File: config.mk
export PLATFORM = ihp-sg13g2
export DESIGN_NAME = fifo_wr_arb
export DESIGN_NICKNAME = d
export VERILOG_FILES = /design/src/rtl/fifo_wr_arb.sv
export SDC_FILE = /design/constraint.sdc
export NUM_CORES = 1
export LEC_CHECK = 0
export ABC_AREA = 1
export BUFFER_PORTS_ARGS = -buffer_cell sg13g2_buf_2
export CORE_MARGIN = 24
export CORE_UTILIZATION = 55
export CTS_BUF_LIST = sg13g2_buf_8 sg13g2_buf_16
export CTS_CLUSTER_DIAMETER = 120
export CTS_CLUSTER_SIZE = 5
export DETAILED_ROUTE_END_ITERATION = 12
export PLACE_DENSITY = 0.89
export SLEW_MARGIN = 10
export SYNTH_ARGS = -nofsm -noshare
export SYNTH_HDL_FRONTEND = slang
export SYNTH_SLANG_ARGS = --single-unit
File: constraint.sdc
create_clock -name wclk -period 2.95 [get_ports wclk]
set_clock_uncertainty 0.1 [all_clocks]
set_input_delay 0.885 -clock wclk [delete_from_list [all_inputs] [get_ports wclk]]
set_output_delay 0.885 -clock wclk [all_outputs]
set_load 0.01 [all_outputs]
File: src/rtl/fifo_wr_arb.sv
// Round-robin arbiter that lets N requesters take turns writing bursts into one FIFO write port.
// A grant lasts until the burst ends, hits MAX_BURST beats, or the owner drops its request.
module fifo_wr_arb #(
   parameter int unsigned N         = 4,
   parameter int unsigned W         = 8,
   parameter int unsigned MAX_BURST = 16
) (
   input  logic           wclk,
   input  logic           wrst,
   input  logic [N-1:0]   req,
   input  logic [N-1:0]   last,
   input  logic [N*W-1:0] din,
   input  logic           full,
   output logic [N-1:0]   ack,
   output logic [N-1:0]   gnt,
   output logic           wen,
   output logic [W-1:0]   wdata,
   output logic           busy
);

   localparam int unsigned GW = (N > 1) ? $clog2(N) : 1;
   localparam int unsigned CW = $clog2(MAX_BURST + 1);

   typedef enum logic [0:0] {StIdle, StBurst} state_e;

   state_e         state_q, state_d;
   logic [N-1:0]   gnt_q, gnt_d;
   logic [GW-1:0]  g_q, g_d;
   logic [GW-1:0]  lw_q, lw_d;
   logic [CW-1:0]  cnt_q, cnt_d;

   logic [GW-1:0]  pick;
   logic [N-1:0]   pick_oh;
   logic           found;
   logic [N-1:0]   g_oh;
   logic           req_g, last_g;
   logic [W-1:0]   din_g;
   logic [CW-1:0]  cnt_inc;
   logic           wen_int;
   logic           rel;

   // Search upward from the slot after the last winner, wrapping around.
   always_comb begin
      pick  = '0;
      found = 1'b0;
      for (int unsigned k = 1; k <= N; k++) begin
         int unsigned idx;
         idx = (32'(lw_q) + k) % N;
         if (!found && req[GW'(idx)]) begin
            found = 1'b1;
            pick  = GW'(idx);
         end
      end
      pick_oh       = '0;
      pick_oh[pick] = 1'b1;
   end

   always_comb begin
      g_oh      = '0;
      g_oh[g_q] = 1'b1;
      req_g     = 1'b0;
      last_g    = 1'b0;
      din_g     = '0;
      for (int unsigned i = 0; i < N; i++) begin
         if (g_q == GW'(i)) begin
            req_g  = req[i];
            last_g = last[i];
            din_g  = din[i*W +: W];
         end
      end
   end

   assign busy    = (state_q == StBurst);
   assign wen_int = busy & req_g & ~full;
   assign cnt_inc = cnt_q + CW'(1);

   // Reset masks the write port in the same cycle, even mid-burst.
   assign wen   = wen_int & ~wrst;
   assign ack   = wen ? g_oh : '0;
   assign wdata = (busy && !wrst) ? din_g : '0;
   assign gnt   = gnt_q;

   always_comb begin
      state_d = state_q;
      gnt_d   = gnt_q;
      g_d     = g_q;
      lw_d    = lw_q;
      cnt_d   = cnt_q;
      rel     = 1'b0;
      unique case (state_q)
         StIdle: begin
            if (found) begin
               state_d = StBurst;
               gnt_d   = pick_oh;
               g_d     = pick;
               cnt_d   = '0;
            end
         end
         StBurst: begin
            // A dropped request wins over full; full alone only stalls.
            if (!req_g) begin
               rel = 1'b1;
            end else if (wen_int) begin
               cnt_d = cnt_inc;
               if (last_g || (cnt_inc == CW'(MAX_BURST))) rel = 1'b1;
            end
            if (rel) begin
               state_d = StIdle;
               gnt_d   = '0;
               lw_d    = g_q;
               cnt_d   = '0;
            end
         end
         default: begin
            state_d = StIdle;
            gnt_d   = '0;
            cnt_d   = '0;
         end
      endcase
   end

   always_ff @(posedge wclk) begin
      if (wrst) begin
         state_q <= StIdle;
         gnt_q   <= '0;
         g_q     <= '0;
         lw_q    <= GW'(N - 1);
         cnt_q   <= '0;
      end else begin
         state_q <= state_d;
         gnt_q   <= gnt_d;
         g_q     <= g_d;
         lw_q    <= lw_d;
         cnt_q   <= cnt_d;
      end
   end

endmodule

File: ihp-sg13g2_excerpts/config.mk
# Excerpt of ihp-sg13g2/config.mk
# A value set with ?= is a default, which the design's own settings replace.
export DONT_USE_CELLS += \
sg13g2_lgcp_1 \
sg13g2_sighold \
sg13g2_slgcp_1 \
sg13g2_dfrbp_2
export MIN_ROUTING_LAYER    ?= Metal2
export MAX_ROUTING_LAYER    ?= Metal5
File: ihp-sg13g2_excerpts/tech.lef
# Excerpt of ihp-sg13g2/lef/sg13g2_tech.lef
LAYER Metal1
  TYPE ROUTING ;
  DIRECTION HORIZONTAL ;
  PITCH 0.42 ;
  WIDTH 0.16 ;
END Metal1
LAYER Metal2
  TYPE ROUTING ;
  DIRECTION VERTICAL ;
  PITCH 0.48 ;
  WIDTH 0.20 ;
END Metal2
LAYER Metal3
  TYPE ROUTING ;
  DIRECTION HORIZONTAL ;
  PITCH 0.42 ;
  WIDTH 0.20 ;
END Metal3
LAYER Metal4
  TYPE ROUTING ;
  DIRECTION VERTICAL ;
  PITCH 0.48 ;
  WIDTH 0.20 ;
END Metal4
LAYER Metal5
  TYPE ROUTING ;
  DIRECTION HORIZONTAL ;
  PITCH 0.42 ;
  WIDTH 0.20 ;
END Metal5
# Excerpt of ihp-sg13g2/lef/sg13g2_stdcell.lef
SITE CoreSite
  CLASS CORE ;
  SIZE 0.48 BY 3.78 ;
END CoreSite
File: ihp-sg13g2_excerpts/setRC.tcl
# Excerpt of ihp-sg13g2/setRC.tcl
# Resistance in kohm and capacitance in pF, per um of wire. Final timing uses extracted values instead.
set_layer_rc -layer Metal2 -resistance 2.53519E-03 -capacitance 1.69121E-04
set_layer_rc -layer Metal3 -resistance 1.54329E-03 -capacitance 1.82832E-04
set_layer_rc -layer Metal4 -resistance 6.31424E-04 -capacitance 1.66454E-04
set_layer_rc -layer Metal5 -resistance 6.84051E-04 -capacitance 8.57431E-05
set_wire_rc -signal -resistance 2.07259E-03 -capacitance 1.73072E-04
set_wire_rc -clock -resistance 2.48603E-03 -capacitance 1.44812E-04
File: ihp-sg13g2_excerpts/cells.lib
/* Excerpt of the cell library that the flow read, with its values unchanged. It holds, for a
   selection of cell families, the type with the most total area after synthesis of the first run.
   It also covers part of the worst setup path after layout of the first run. Some of that path's
   arcs have their delay table, with only the index points near the path's slews and loads. Other
   cells, attributes and tables are omitted. */
/* ihp-sg13g2/lib/sg13g2_stdcell_typ_1p20V_25C.lib */
library (sg13g2_stdcell_typ_1p20V_25C) {
  delay_model : table_lookup;
  capacitive_load_unit (1,pf);
  leakage_power_unit : "1pW";
  time_unit : "1ns";
  voltage_unit : "1V";
  input_threshold_pct_fall : 50;
  input_threshold_pct_rise : 50;
  nom_temperature : 25;
  nom_voltage : 1.2;
  output_threshold_pct_fall : 50;
  output_threshold_pct_rise : 50;
  slew_lower_threshold_pct_fall : 20;
  slew_lower_threshold_pct_rise : 20;
  slew_upper_threshold_pct_fall : 80;
  slew_upper_threshold_pct_rise : 80;
  operating_conditions (sg13g2_stdcell_typ_1p20V_25C) {
    process : 1;
    temperature : 25;
    voltage : 1.2;
  }
  lu_table_template (TIMING_DELAY_7x7ds1) {
    variable_1 : input_net_transition;
    variable_2 : total_output_net_capacitance;
  }
  cell (sg13g2_a221oi_1) {
    area : 14.5152;
    cell_leakage_power : 157.856;
    pin (Y) {
      direction : "output";
      function : "!((A1*A2)+(B1*B2)+C1)";
    }
    pin (A1) {
      direction : "input";
      capacitance : 0.00296655;
    }
    pin (A2) {
      direction : "input";
      capacitance : 0.00300247;
    }
    pin (B1) {
      direction : "input";
      capacitance : 0.00292453;
    }
    pin (B2) {
      direction : "input";
      capacitance : 0.00302059;
    }
    pin (C1) {
      direction : "input";
      capacitance : 0.0028559;
    }
  }
  cell (sg13g2_buf_2) {
    area : 9.072;
    pin (X) {
      direction : "output";
      function : "A";
      timing () {
        related_pin : "A";
        timing_sense : positive_unate;
        timing_type : combinational;
        cell_rise (TIMING_DELAY_7x7ds1) {
          index_1 ("0.0186, 0.0966, 0.174");
          index_2 ("0.001, 0.0468");
          values ( \
            "0.0560683, 0.126202", \
            "0.0935084, 0.164723", \
            "0.117733, 0.190429" \
          );
        }
      }
    }
    pin (A) {
      direction : "input";
      capacitance : 0.00261926;
    }
  }
  cell (sg13g2_dfrbpq_1) {
    area : 48.9888;
    cell_leakage_power : 510.516;
    pin (Q) {
      direction : "output";
      function : "IQ";
    }
    pin (CLK) {
      direction : "input";
      capacitance : 0.00276968;
    }
    pin (D) {
      direction : "input";
      capacitance : 0.00141962;
    }
    pin (RESET_B) {
      direction : "input";
      capacitance : 0.00508666;
    }
    ff (IQ,IQN) {
      clear : "RESET_B'";
      clocked_on : "CLK";
      next_state : "D";
    }
  }
  cell (sg13g2_inv_1) {
    area : 5.4432;
    cell_leakage_power : 63.0032;
    pin (Y) {
      direction : "output";
      function : "!(A)";
      timing () {
        related_pin : "A";
        timing_sense : negative_unate;
        timing_type : combinational;
        cell_fall (TIMING_DELAY_7x7ds1) {
          index_1 ("0.0186, 0.0966, 0.174");
          index_2 ("0.001, 0.0234");
          values ( \
            "0.0198838, 0.0721482", \
            "0.0396842, 0.11785", \
            "0.0504068, 0.151895" \
          );
        }
      }
    }
    pin (A) {
      direction : "input";
      capacitance : 0.00286745;
    }
  }
  cell (sg13g2_nand2_1) {
    area : 7.2576;
    cell_leakage_power : 81.2456;
    pin (Y) {
      direction : "output";
      function : "!(A*B)";
      timing () {
        related_pin : "A";
        timing_sense : negative_unate;
        timing_type : combinational;
        cell_fall (TIMING_DELAY_7x7ds1) {
          index_1 ("0.0186, 0.0966");
          index_2 ("0.001, 0.0234");
          values ( \
            "0.0301493, 0.124142", \
            "0.0529312, 0.165599" \
          );
        }
      }
    }
    pin (A) {
      direction : "input";
      capacitance : 0.00288593;
    }
    pin (B) {
      direction : "input";
      capacitance : 0.00297812;
    }
  }
  cell (sg13g2_nand2_2) {
    area : 10.8864;
    pin (Y) {
      direction : "output";
      function : "!(A*B)";
      timing () {
        related_pin : "A";
        timing_sense : negative_unate;
        timing_type : combinational;
        cell_rise (TIMING_DELAY_7x7ds1) {
          index_1 ("0.0186, 0.0966");
          index_2 ("0.001, 0.0468, 0.078");
          values ( \
            "0.0204448, 0.0866931, 0.130066", \
            "0.0389719, 0.129352, 0.17423" \
          );
        }
      }
    }
    pin (A) {
      direction : "input";
      capacitance : 0.00559162;
    }
    pin (B) {
      direction : "input";
      capacitance : 0.00571313;
    }
  }
  cell (sg13g2_nor2_1) {
    area : 7.2576;
    cell_leakage_power : 82.9235;
    pin (Y) {
      direction : "output";
      function : "!(A+B)";
      timing () {
        related_pin : "A";
        timing_sense : negative_unate;
        timing_type : combinational;
        cell_rise (TIMING_DELAY_7x7ds1) {
          index_1 ("0.0186, 0.0966");
          index_2 ("0.001, 0.0234");
          values ( \
            "0.0419479, 0.172917", \
            "0.0656106, 0.20404" \
          );
        }
      }
      timing () {
        related_pin : "B";
        timing_sense : negative_unate;
        timing_type : combinational;
        cell_rise (TIMING_DELAY_7x7ds1) {
          index_1 ("0.0966, 0.174");
          index_2 ("0.001, 0.0234");
          values ( \
            "0.0583183, 0.203188", \
            "0.0706742, 0.236449" \
          );
        }
      }
    }
    pin (A) {
      direction : "input";
      capacitance : 0.00304068;
    }
    pin (B) {
      direction : "input";
      capacitance : 0.00291906;
    }
  }
  cell (sg13g2_nor2_2) {
    area : 10.8864;
    pin (Y) {
      direction : "output";
      function : "!(A+B)";
      timing () {
        related_pin : "B";
        timing_sense : negative_unate;
        timing_type : combinational;
        cell_fall (TIMING_DELAY_7x7ds1) {
          index_1 ("0.0186, 0.0966");
          index_2 ("0.001, 0.0234");
          values ( \
            "0.0197571, 0.0476104", \
            "0.0386333, 0.0870498" \
          );
        }
      }
    }
    pin (A) {
      direction : "input";
      capacitance : 0.00580332;
    }
    pin (B) {
      direction : "input";
      capacitance : 0.00560432;
    }
  }
}
## Word-level counts from Yosys, hierarchy flattened

Cells that the tools add are included.

- Flip-flop bits (word level): 14
- Input port bits: 43
- Output and inout bits: 18
- Word-level logic and storage cells: 97

- $add $sub $neg: 5
- $lt $le $gt $ge: 8
- Eq/ne operators: 8
- Multiplexer cells: 49
- Bitwise operators: 6
- Reductions and logical operators: 16

Operator list:

| cell | number |
|---|---|
| 8-bit two-way mux | 5 |
| 1-bit two-way mux | 24 |
| 5-bit two-way mux | 4 |
| 2-bit by 3-bit < comparator with 1-bit output, second input constant | 6 |
| 4-bit two-way mux | 3 |
| 5-bit case mux with 2 select lines | 1 |
| 1-bit binary-select mux with 2-bit select | 4 |
| 2-bit two-way mux | 4 |
| 4-bit case mux with 2 select lines | 1 |
| 1-bit logical AND | 6 |
| 3-bit by 1-bit != test with 1-bit output, second input constant | 2 |
| 2-bit AND reduction | 3 |
| 5-bit by 1-bit adder with 5-bit output, second input constant | 1 |
| 5-bit equality test, second input constant | 1 |
| 2-bit by 1-bit adder with 2-bit output, second input constant | 2 |
| 2-bit adder, second input constant | 2 |
| 1-bit demux with 2-bit select | 2 |
| 2-bit equality test, second input constant | 2 |
| 2-bit by 1-bit greater-or-equal comparator with 1-bit output, second input constant | 2 |
| 1-bit zero test | 4 |
| 1-bit bitwise AND | 3 |
| 1-bit NOT | 3 |
| 3-bit AND reduction | 1 |
| 2-bit by 1-bit equality test with 1-bit output, second input constant | 1 |
| other kinds (5) | 5 |

## Logic depth before layout (Yosys ltp)

Gate-level depths: netlist of the first run.

- Depth in word-level cells: 19
- Gate-level depth with buffers: 13
- Depth with buffers taken out: 12

## Worst setup path before layout of the first run

Ideal clock, no wire load.

- Kind: input to output
- Start: in req[1]
- End: out ack[0]
- Data arrival time: 1.397 ns
- Data required time: 1.965 ns
- Path slack: 0.568 ns
- Stages on the path: 8
- Buffers on the path: 0
- Cells stage by stage: inv_1 nor2_1 nor2_1 nand2_2 nand2_2 nor2_2 nand2_1 nor2_1

- Cells in the longest elaborated chain, start to end: 7

Ends and longest elaborated chain:

| item | line | text |
|---|---|---|
| start: declaration | 10 | `input logic [N-1:0] req,` |
| 1-bit two-way mux (3 in a row) | 65 | `if (g_q == GW'(i)) begin` |
| 1-bit bitwise AND (2 in a row) | 74 | `assign wen_int = busy & req_g & ~full;` |
| 1-bit bitwise AND | 78 | `assign wen = wen_int & ~wrst;` |
| 4-bit two-way mux | 79 | `assign ack = wen ? g_oh : '0;` |
| end: declaration | 14 | `output logic [N-1:0] ack,` |

Every way passes these cells.

## Worst setup path in the final report of the first run

- Start: in req[0]
- End: out ack[0]

- Cells in the longest elaborated chain, start to end: 8

Ends and longest elaborated chain:

| item | line |
|---|---|
| 1-bit two-way mux (4 in a row) | 65 |
| 1-bit bitwise AND (2 in a row) | 74 |
| 1-bit bitwise AND | 78 |
| 4-bit two-way mux | 79 |

Every way passes these cells.

## Cells and area after synthesis of the first run, for the excerpt's cell types

Cells by type:

| library cell | number | area (um^2) |
|---|---|---|
| dfrbpq_1 | 14 | 685.8 |
| nand2_1 | 51 | 370.1 |
| nor2_1 | 30 | 217.7 |
| inv_1 | 24 | 130.6 |
| nor2_2 | 12 | 130.6 |
| a221oi_1 | 8 | 116.1 |
| nand2_2 | 10 | 108.9 |
| buf_2 | 1 | 9.1 |
| other types (19) | 58 | 651.4 |
| total | 208 | 2420.4 |

## Cell delays on the worst setup path of the routed design of the first run

Extracted parasitics: loads include the wires, and delays are computed at the effective capacitance, not at the whole load.

- Kind: input to output
- Arrival at the input port: 0.8850 ns

Arcs:

| library cell | arc | edge in and out | wire delay to the input (ns) | slew at the input (ns) | fanout | load capacitance (pF) | cell delay (ns) | arrival at the output (ns) |
|---|---|---|---|---|---|---|---|---|
| buf_2 | A->X | rise->rise | 0.0000 | 0.0001 | 3 | 0.0146 | 0.0679 | 0.9530 |
| inv_1 | A->Y | rise->fall | 0.0001 | 0.0394 | 2 | 0.0102 | 0.0496 | 1.0026 |
| nor2_1 | A->Y | fall->rise | 0.0001 | 0.0404 | 1 | 0.0068 | 0.0832 | 1.0859 |
| nor2_2 | B->Y | rise->fall | 0.0000 | 0.0821 | 1 | 0.0061 | 0.0453 | 1.1312 |
| nand2_2 | A->Y | fall->rise | 0.0000 | 0.0282 | 3 | 0.0208 | 0.0525 | 1.1838 |
| nand2_2 | A->Y | rise->fall | 0.0003 | 0.0561 | 2 | 0.0120 | 0.0644 | 1.2484 |
| nor2_2 | B->Y | fall->rise | 0.0000 | 0.0520 | 2 | 0.0072 | 0.0604 | 1.3088 |
| nand2_1 | A->Y | rise->fall | 0.0000 | 0.0517 | 5 | 0.0210 | 0.1308 | 1.4397 |
| nor2_1 | B->Y | fall->rise | 0.0003 | 0.1316 | 1 | 0.0046 | 0.0890 | 1.5290 |
| buf_2 | A->X | rise->rise | 0.0000 | 0.0743 | 1 | 0.0151 | 0.1045 | 1.6335 |

- Data arrival time: 1.6337 ns
- Data required time: 1.9650 ns
- Path slack: 0.3313 ns

==> results of run 1 <==
## worst max path at each step
stage / from / endpoint / slack (ns) / cells after the start
floorplan: req[1] / ack[0] / 0.57 / 8
global placement: req[0] / ack[0] / 0.38 / 10
detailed placement: req[0] / ack[0] / 0.33 / 10
CTS: req[0] / ack[0] / 0.33 / 10
global route: req[0] / ack[0] / 0.25 / 10
finish: req[0] / ack[0] / 0.33 / 10
## per-stage QoR
step                      setup WS, ns  instance area, µm²
after floorplan                  0.568                2510
after global placement           0.380                2990
after detailed placement         0.327                2990
after CTS                        0.329                3060
after global routing             0.246                3060
final                            0.331                3060
## kinds of logic after synthesis
family,after synthesis
xor+xnor,3
other cells,1
compound gates,29
flops,14
simple gates,129
buf+inv,32
## synth_stat cells, drive strengths merged
library cell,count,area share [%]
nand3b,1,0.52
tiehi,1,0.30
nand3,12,4.5
and2,2,0.75
inv,28,7.3
xnor2,2,1.2
a221oi,8,4.8
nor3,4,1.5
xor2,1,0.60
a21oi,10,4.2
nand4,1,0.45
nor2,42,14
o21ai,11,4.1
buf,4,4.2
nor2b,4,1.9
dfrbpq,14,28
nand2,61,20
and3,2,1.0
## report_power, final
group / internal, W / switching, W
Sequential: 0.000319 / 0.0000399
Combinational: 0.000175 / 0.000288
Clock: 0.0000750 / 0.0000409
## routing by layer
metal   global-route usage (%)  vias to the layer above  part of all wire [%]
Metal2                    17.2                      663                    55
Metal3                    9.46                       49                    41
Metal4                   0.111                        0                   4.0
Metal1                       -                      819                     -
Metal5                       0                        -                     0
## area by class of cell
type,instances,area (µm²)
Inverter,28,178
Clock buffer,3,70.8
Sequential cell,14,686
Fill cell,219,942
Tie cell,14,102
Multi-Input combinational cell,161,1450
Timing Repair Buffer,65,581
## state kept, by name (all words and copies together), names as in the netlist
name	flops
gnt	4
lw_q	2
g_q	2
busy	1
cnt_q	5
## worst reg2reg max path, stage delays in order (launching register included)
cell and delay, ns:
dfrbpq_1 0.23, buf_1 0.21, inv_4 0.07, nor2_1 0.10
nor2_1 0.09, nor2_2 0.09, nand3_1 0.17, nor2b_2 0.16
inv_4 0.05, nand2_1 0.06, a21oi_1 0.09
==> results.md, run 1 <==
- Status: completed
- Compound-gate portion of the synthesized area: a little over an eighth
- Worst Setup End Kind: primary output
- Critical path data required time: approximately 2.0 ns
- Largest net degree at the start of global routing: 9
- Max Cap Violations: 0
- Clk root buf: buf_8
- Syn-to-layout area delta: 26.6%
- Ant diodes: 0
- R2R setup slack: roughly 1.4 ns
- Initial Util: a little over 60%
- DRC: 0
- I/O Buffers: 60
- CTS Sinks: 14
- Worst-path fanout max: 5
- Fmax: 382 MHz
- Worst Hold Slack: between 0.15 and 0.2 ns
- GR Util All Layers: 6.46%
- Top-level port count: roughly 60
- WHS Endpoint: cnt_q[4]$_SDFFE_PP0P_
- Syn Inst Count: about 210
- Placed Cells: 282
- Via Count: roughly 1500
- XOR/XNOR share of the synthesized area: under 10%
- Mux cell area share after synthesis: 0%
- Final setup TNS: 0 ns
- FF-to-FF path depth: 10
- Pins over their fanout limit: 0
- DR pass1 iterations: 4
- Drt total wl: ~6 mm
- Remaining antenna violation count: 0
- Worst Setup Start Kind: input pin
- RSZ-0062 raised after global routing: no
- Most frequent cells in the layout: buf_2 (60), nand2_1 (51), nor2_1 (30)
- Final worst-path cycle share: around nine tenths
- Largest family of logic cells by synthesized area: simple AND/OR/NAND/NOR gates
- CTS tree: done
- Grt ovf: 0
- Leak pwr: roughly 73 nW
- Flops & latches, synth: 14
- CP max stage cell: nand2_1
- Tot Pwr: roughly 0.00094 W
- Worst Max-Slew Pin Slew: about 0.25 ns
- WL/cell: approximately 21 µm
- Layout cell share with drive strength beyond 1: between 30 and 40%
- Metal2 wire length: approximately 3.3 mm
- Die ar.: 0.0131 mm²
- Peak supply drop: around 4.6 mV
- Vias in the first global route: 1480
- Hold Crit Start: cnt_q[4]$_SDFFE_PP0P_
- H-tree depth: 1
- Non-Filler Instances: between 200 and 300
- FF-to-FF Start: lw_q[0]$_SDFFE_PP1P_
- Mean Syn Cell Area: roughly 12 µm²
- Longest Clk Path Bufs: 2
- Hold path cells: 2
- Site row count: 16
- Worst-Skew Late Latency: approximately 0.13 ns
- Slew Viols, Final: 0
- Worst path buffer plus inverter count: 3
- CP cell instances: buf_2 > inv_1 > nor2_1 > nor2_2 > nand2_2 > nand2_2 > nor2_2 > nand2_1 > nor2_1 > buf_2
- Vias per cell: about 5.4
- WL Metal3: 2.50 mm
- Die height: around 110 µm
- N_taps: 0
- Minimum clock period: roughly 2.6 ns
- Nets: 330
- CTS buffer count: 3
- Kind of critical path: in -> out
- GP Congestion: slightly below 0.6
- Unique masters post-synth: 27
- Critical Path AT: between 1.5 and 2 ns
- CTS clk-pin slew, worst paths: 0.03 ns
- Post-CTS Setup Inserts: 0
- Core ar.: 0.00401 mm²
- Max-Slew Margin vs Limit: 90.1%
- Largest delay share family, worst path: simple AND/OR/NAND/NOR gates
- Post_cts resized: 0
- Final hold vios: 0
- Final setup violation count: 0
- Worst reg2reg path endpoint: gnt[3]$_SDFFE_PP0P_
- DR WL Metal4: 240 µm
- First-pass GRT wire length: between 9 and 10 mm
- Hold crit path type: reg -> reg
- Final Util: 76.5%
- Starting DRC count in detailed routing: between 70 and 80
- Commonest non-fill, non-tap cell in the layout: buf_2
- Initial antenna violation count: 0
- Post-CTS Hold Fix Bufs: 0
- Mapped Area: 0.00242 mm²
- PD cells: about 300 mW/mm²
- Synth warnings: 1
- Crit-path max cell delay: around 0.13 ns
- Die Width: 114 µm
- Dpl hpwl: roughly 5.3 mm
- Post-synthesis sequential area ratio: between 20% and 30%
- Simple-gate area share of the yosys netlist: 44.9%
(Power assumes the default switching activity.)
==> run 2: changes to the inputs <==
--- a/config.mk
+++ b/config.mk
@@ -6,7 +6,7 @@
 export NUM_CORES = 1
 export LEC_CHECK = 0
 export ABC_AREA = 1
-export BUFFER_PORTS_ARGS = -buffer_cell sg13g2_buf_2
+export BUFFER_PORTS_ARGS = -buffer_cell sg13g2_buf_4
 export CORE_MARGIN = 24
 export CORE_UTILIZATION = 55
 export CTS_BUF_LIST = sg13g2_buf_8 sg13g2_buf_16
==> results.md, run 2 (synthesis results as in run 1) <==
- Syn-to-layout area delta: 40.1%
- Worst Max-Slew Pin Slew: 0.226 ns (-0.0212 ns)
- Worst Setup End Kind: primary output
- Commonest non-fill, non-tap cell in the layout: buf_4
- Vias in the first global route: 1485 (+0.34%)
- Post-CTS Setup Inserts: 0 (unchanged)
- Switching share of power: 38.3% (-1.0 points)
- Hold crit path type: reg -> reg
- Worst-path fanout max: 5 (unchanged)
- Die height: 114 µm (unchanged)
- Via Count: 1523 (-0.52%)
- H-tree depth: 1 (unchanged)
- Worst-Skew Late Latency: 0.13 ns (about the same)
- N_taps: 0 (unchanged)
- Minimum clock period: 2.67 ns (+0.0481 ns)
- Die Width: 114 µm (unchanged)
- DRC: 0 (unchanged)
- Nets: 330 (unchanged)
- Clock share of power: 11.8% (-0.6 points)
- CTS tree: done
- Core ar.: 0.00401 mm² (unchanged)
- Layout cell share with drive strength beyond 1: 33.0% (unchanged)
- Worst Setup Start Kind: input pin
- First-pass GRT wire length: 9.96 mm (+7.0%)
- Final worst-path cycle share: 90.4% (+1.6 points)
- GP Congestion: 0.589 (+0.93%)
- Register name with the most flops: cnt_q
- Post-CTS Hold Fix Bufs: 0 (unchanged)
- Ant diodes: 0 (unchanged)
- Fin area: 0.00339 mm² (+11%)
- Peak supply drop: 2.42 mV (-47%)
- Final hold vios: 0 (unchanged)
- Critical Path AT: 1.68 ns (+0.05 ns)
- Dpl ws: 0.297 ns (-0.0306 ns)
- Sequential share of power: 36.8% (-1.5 points)
- GR Util All Layers: 6.92% (+0.46 points)
- Remaining antenna violation count: 0 (unchanged)
- CTS clk-pin slew, worst paths: 0.03 ns (about the same)
- Leak pwr: 64.7 nW (-11%)
- DR pass1 iterations: 4 (unchanged)
- FF-to-FF path depth: 10 (unchanged)
- Global routing usage on Metal2: 19.1% (+1.8 points)
- Initial antenna violation count: 0 (unchanged)
- Top-level port count: 61 (unchanged)
- Pins over their fanout limit: 0 (unchanged)
- GRT Max-Usage Layer: Metal2
- Net Sw Power: 0.000372 W (+0.85%)
- Combinational share of power: 51.4% (+2.0 points)
- I/O Buffers: 60 (unchanged)
- Post_cts resized: 0 (unchanged)
- Initial Util: 60.4% (unchanged)
- Final setup violation count: 0 (unchanged)
- CTS Sinks: 14 (unchanged)
- Starting DRC count in detailed routing: 123 (+64%)
- WL/cell: 22.1 µm (+4.2%)
- Slew Viols, Final: 0 (unchanged)
- Die ar.: 0.0131 mm² (unchanged)
- Metal3 usage: 9.77% (+0.31 points)
- Most frequent cells in the layout: buf_4 (60), nand2_1 (51), nor2_1 (30)
- Worst Slack Setup Final: 0.283 ns (-0.0481 ns)
- Max-Slew Margin vs Limit: 91.0% (+0.84 points)
- Site row count: 16 (unchanged)
- Drt total wl: 6.29 mm (+4.2%)
- Fmax: 375 MHz (-1.8%)
- Placed inst area: 0.00332 mm² (+11%)
- PD cells: 286 mW/mm² (-6.4%)
- CTS buffer count: 3 (unchanged)
- Largest net degree at the start of global routing: 9 (unchanged)
- Dpl hpwl: 5.47 mm (+2.9%)
- Kind of critical path: in -> out
- Status: completed
- Critical path data required time: 1.97 ns (about the same)
- Grt ovf: 0 (unchanged)
- Final setup TNS: 0 ns (unchanged)
- Hold path cells: 2 (unchanged)
- Vias per cell: 5.34 (-0.52%)
- Internal power: 0.000599 W (+5.3%)
- RSZ-0062 raised after global routing: no
- Clk root buf: buf_8
- Max reg flops: 5 (unchanged)
- Max Cap Violations: 0 (unchanged)
- Metal4 GRT Util: 0% (-0.11 points)
- Longest Clk Path Bufs: 2 (unchanged)
==> run 2: metrics by stage <==
step	cells	utilization (%)	hold WS (ns)	total power, W
floorplan	221	-	0.151	0.000725
global placement	282	82.9	0.169	0.000847
detailed placement	282	82.9	0.167	0.000853
CTS	285	84.6	0.189	0.000973
global route	285	84.6	0.205	0.00105
finish	285	84.6	0.184	0.000970
==> run 2: layout make-up <==
class	count	area, µm²
clock buffer	3	70.8
sequential	14	686
inverter	28	178
timing repair buffer	65	907
fill	179	615
multi-input combinational	161	1450
tie	14	102
==> run 2: routing by layer <==
metal	wire, µm	vias up
Metal5	0	-
Metal4	119	0
Metal3	2550	29
Metal2	3630	679
Metal1	-	815
==> run 2: path summary, 6_finish.rpt <==
kind                                             from                     to  slack [ns]
worst min register to register  cnt_q[2]$_SDFFE_PP0P_  cnt_q[2]$_SDFFE_PP0P_        0.18
worst min-delay path            cnt_q[2]$_SDFFE_PP0P_  cnt_q[2]$_SDFFE_PP0P_        0.18
worst max register to register   lw_q[0]$_SDFFE_PP1P_  cnt_q[3]$_SDFFE_PP0P_        1.39
worst max-delay path                           req[1]                 ack[3]        0.28
==> run 2: power groups by stage <==
stage	sequential (W)	clock [W]	combinational, W
floorplan	0.000346	0	0.000379
detailed placement	0.000360	0	0.000493
CTS	0.000357	0.000117	0.000499
finish	0.000357	0.000114	0.000499
global placement	0.000359	0	0.000488
global route	0.000362	0.000124	0.000563
==> run 2: critical path, cell delays in order <==
cell and delay [ns]:
buf_4 0.07, inv_1 0.05, nor2_1 0.07, nor2_1 0.05
nand2_2 0.06, nand2_2 0.07, nor2_2 0.07, nand2_1 0.14
nor2_1 0.10, buf_4 0.12
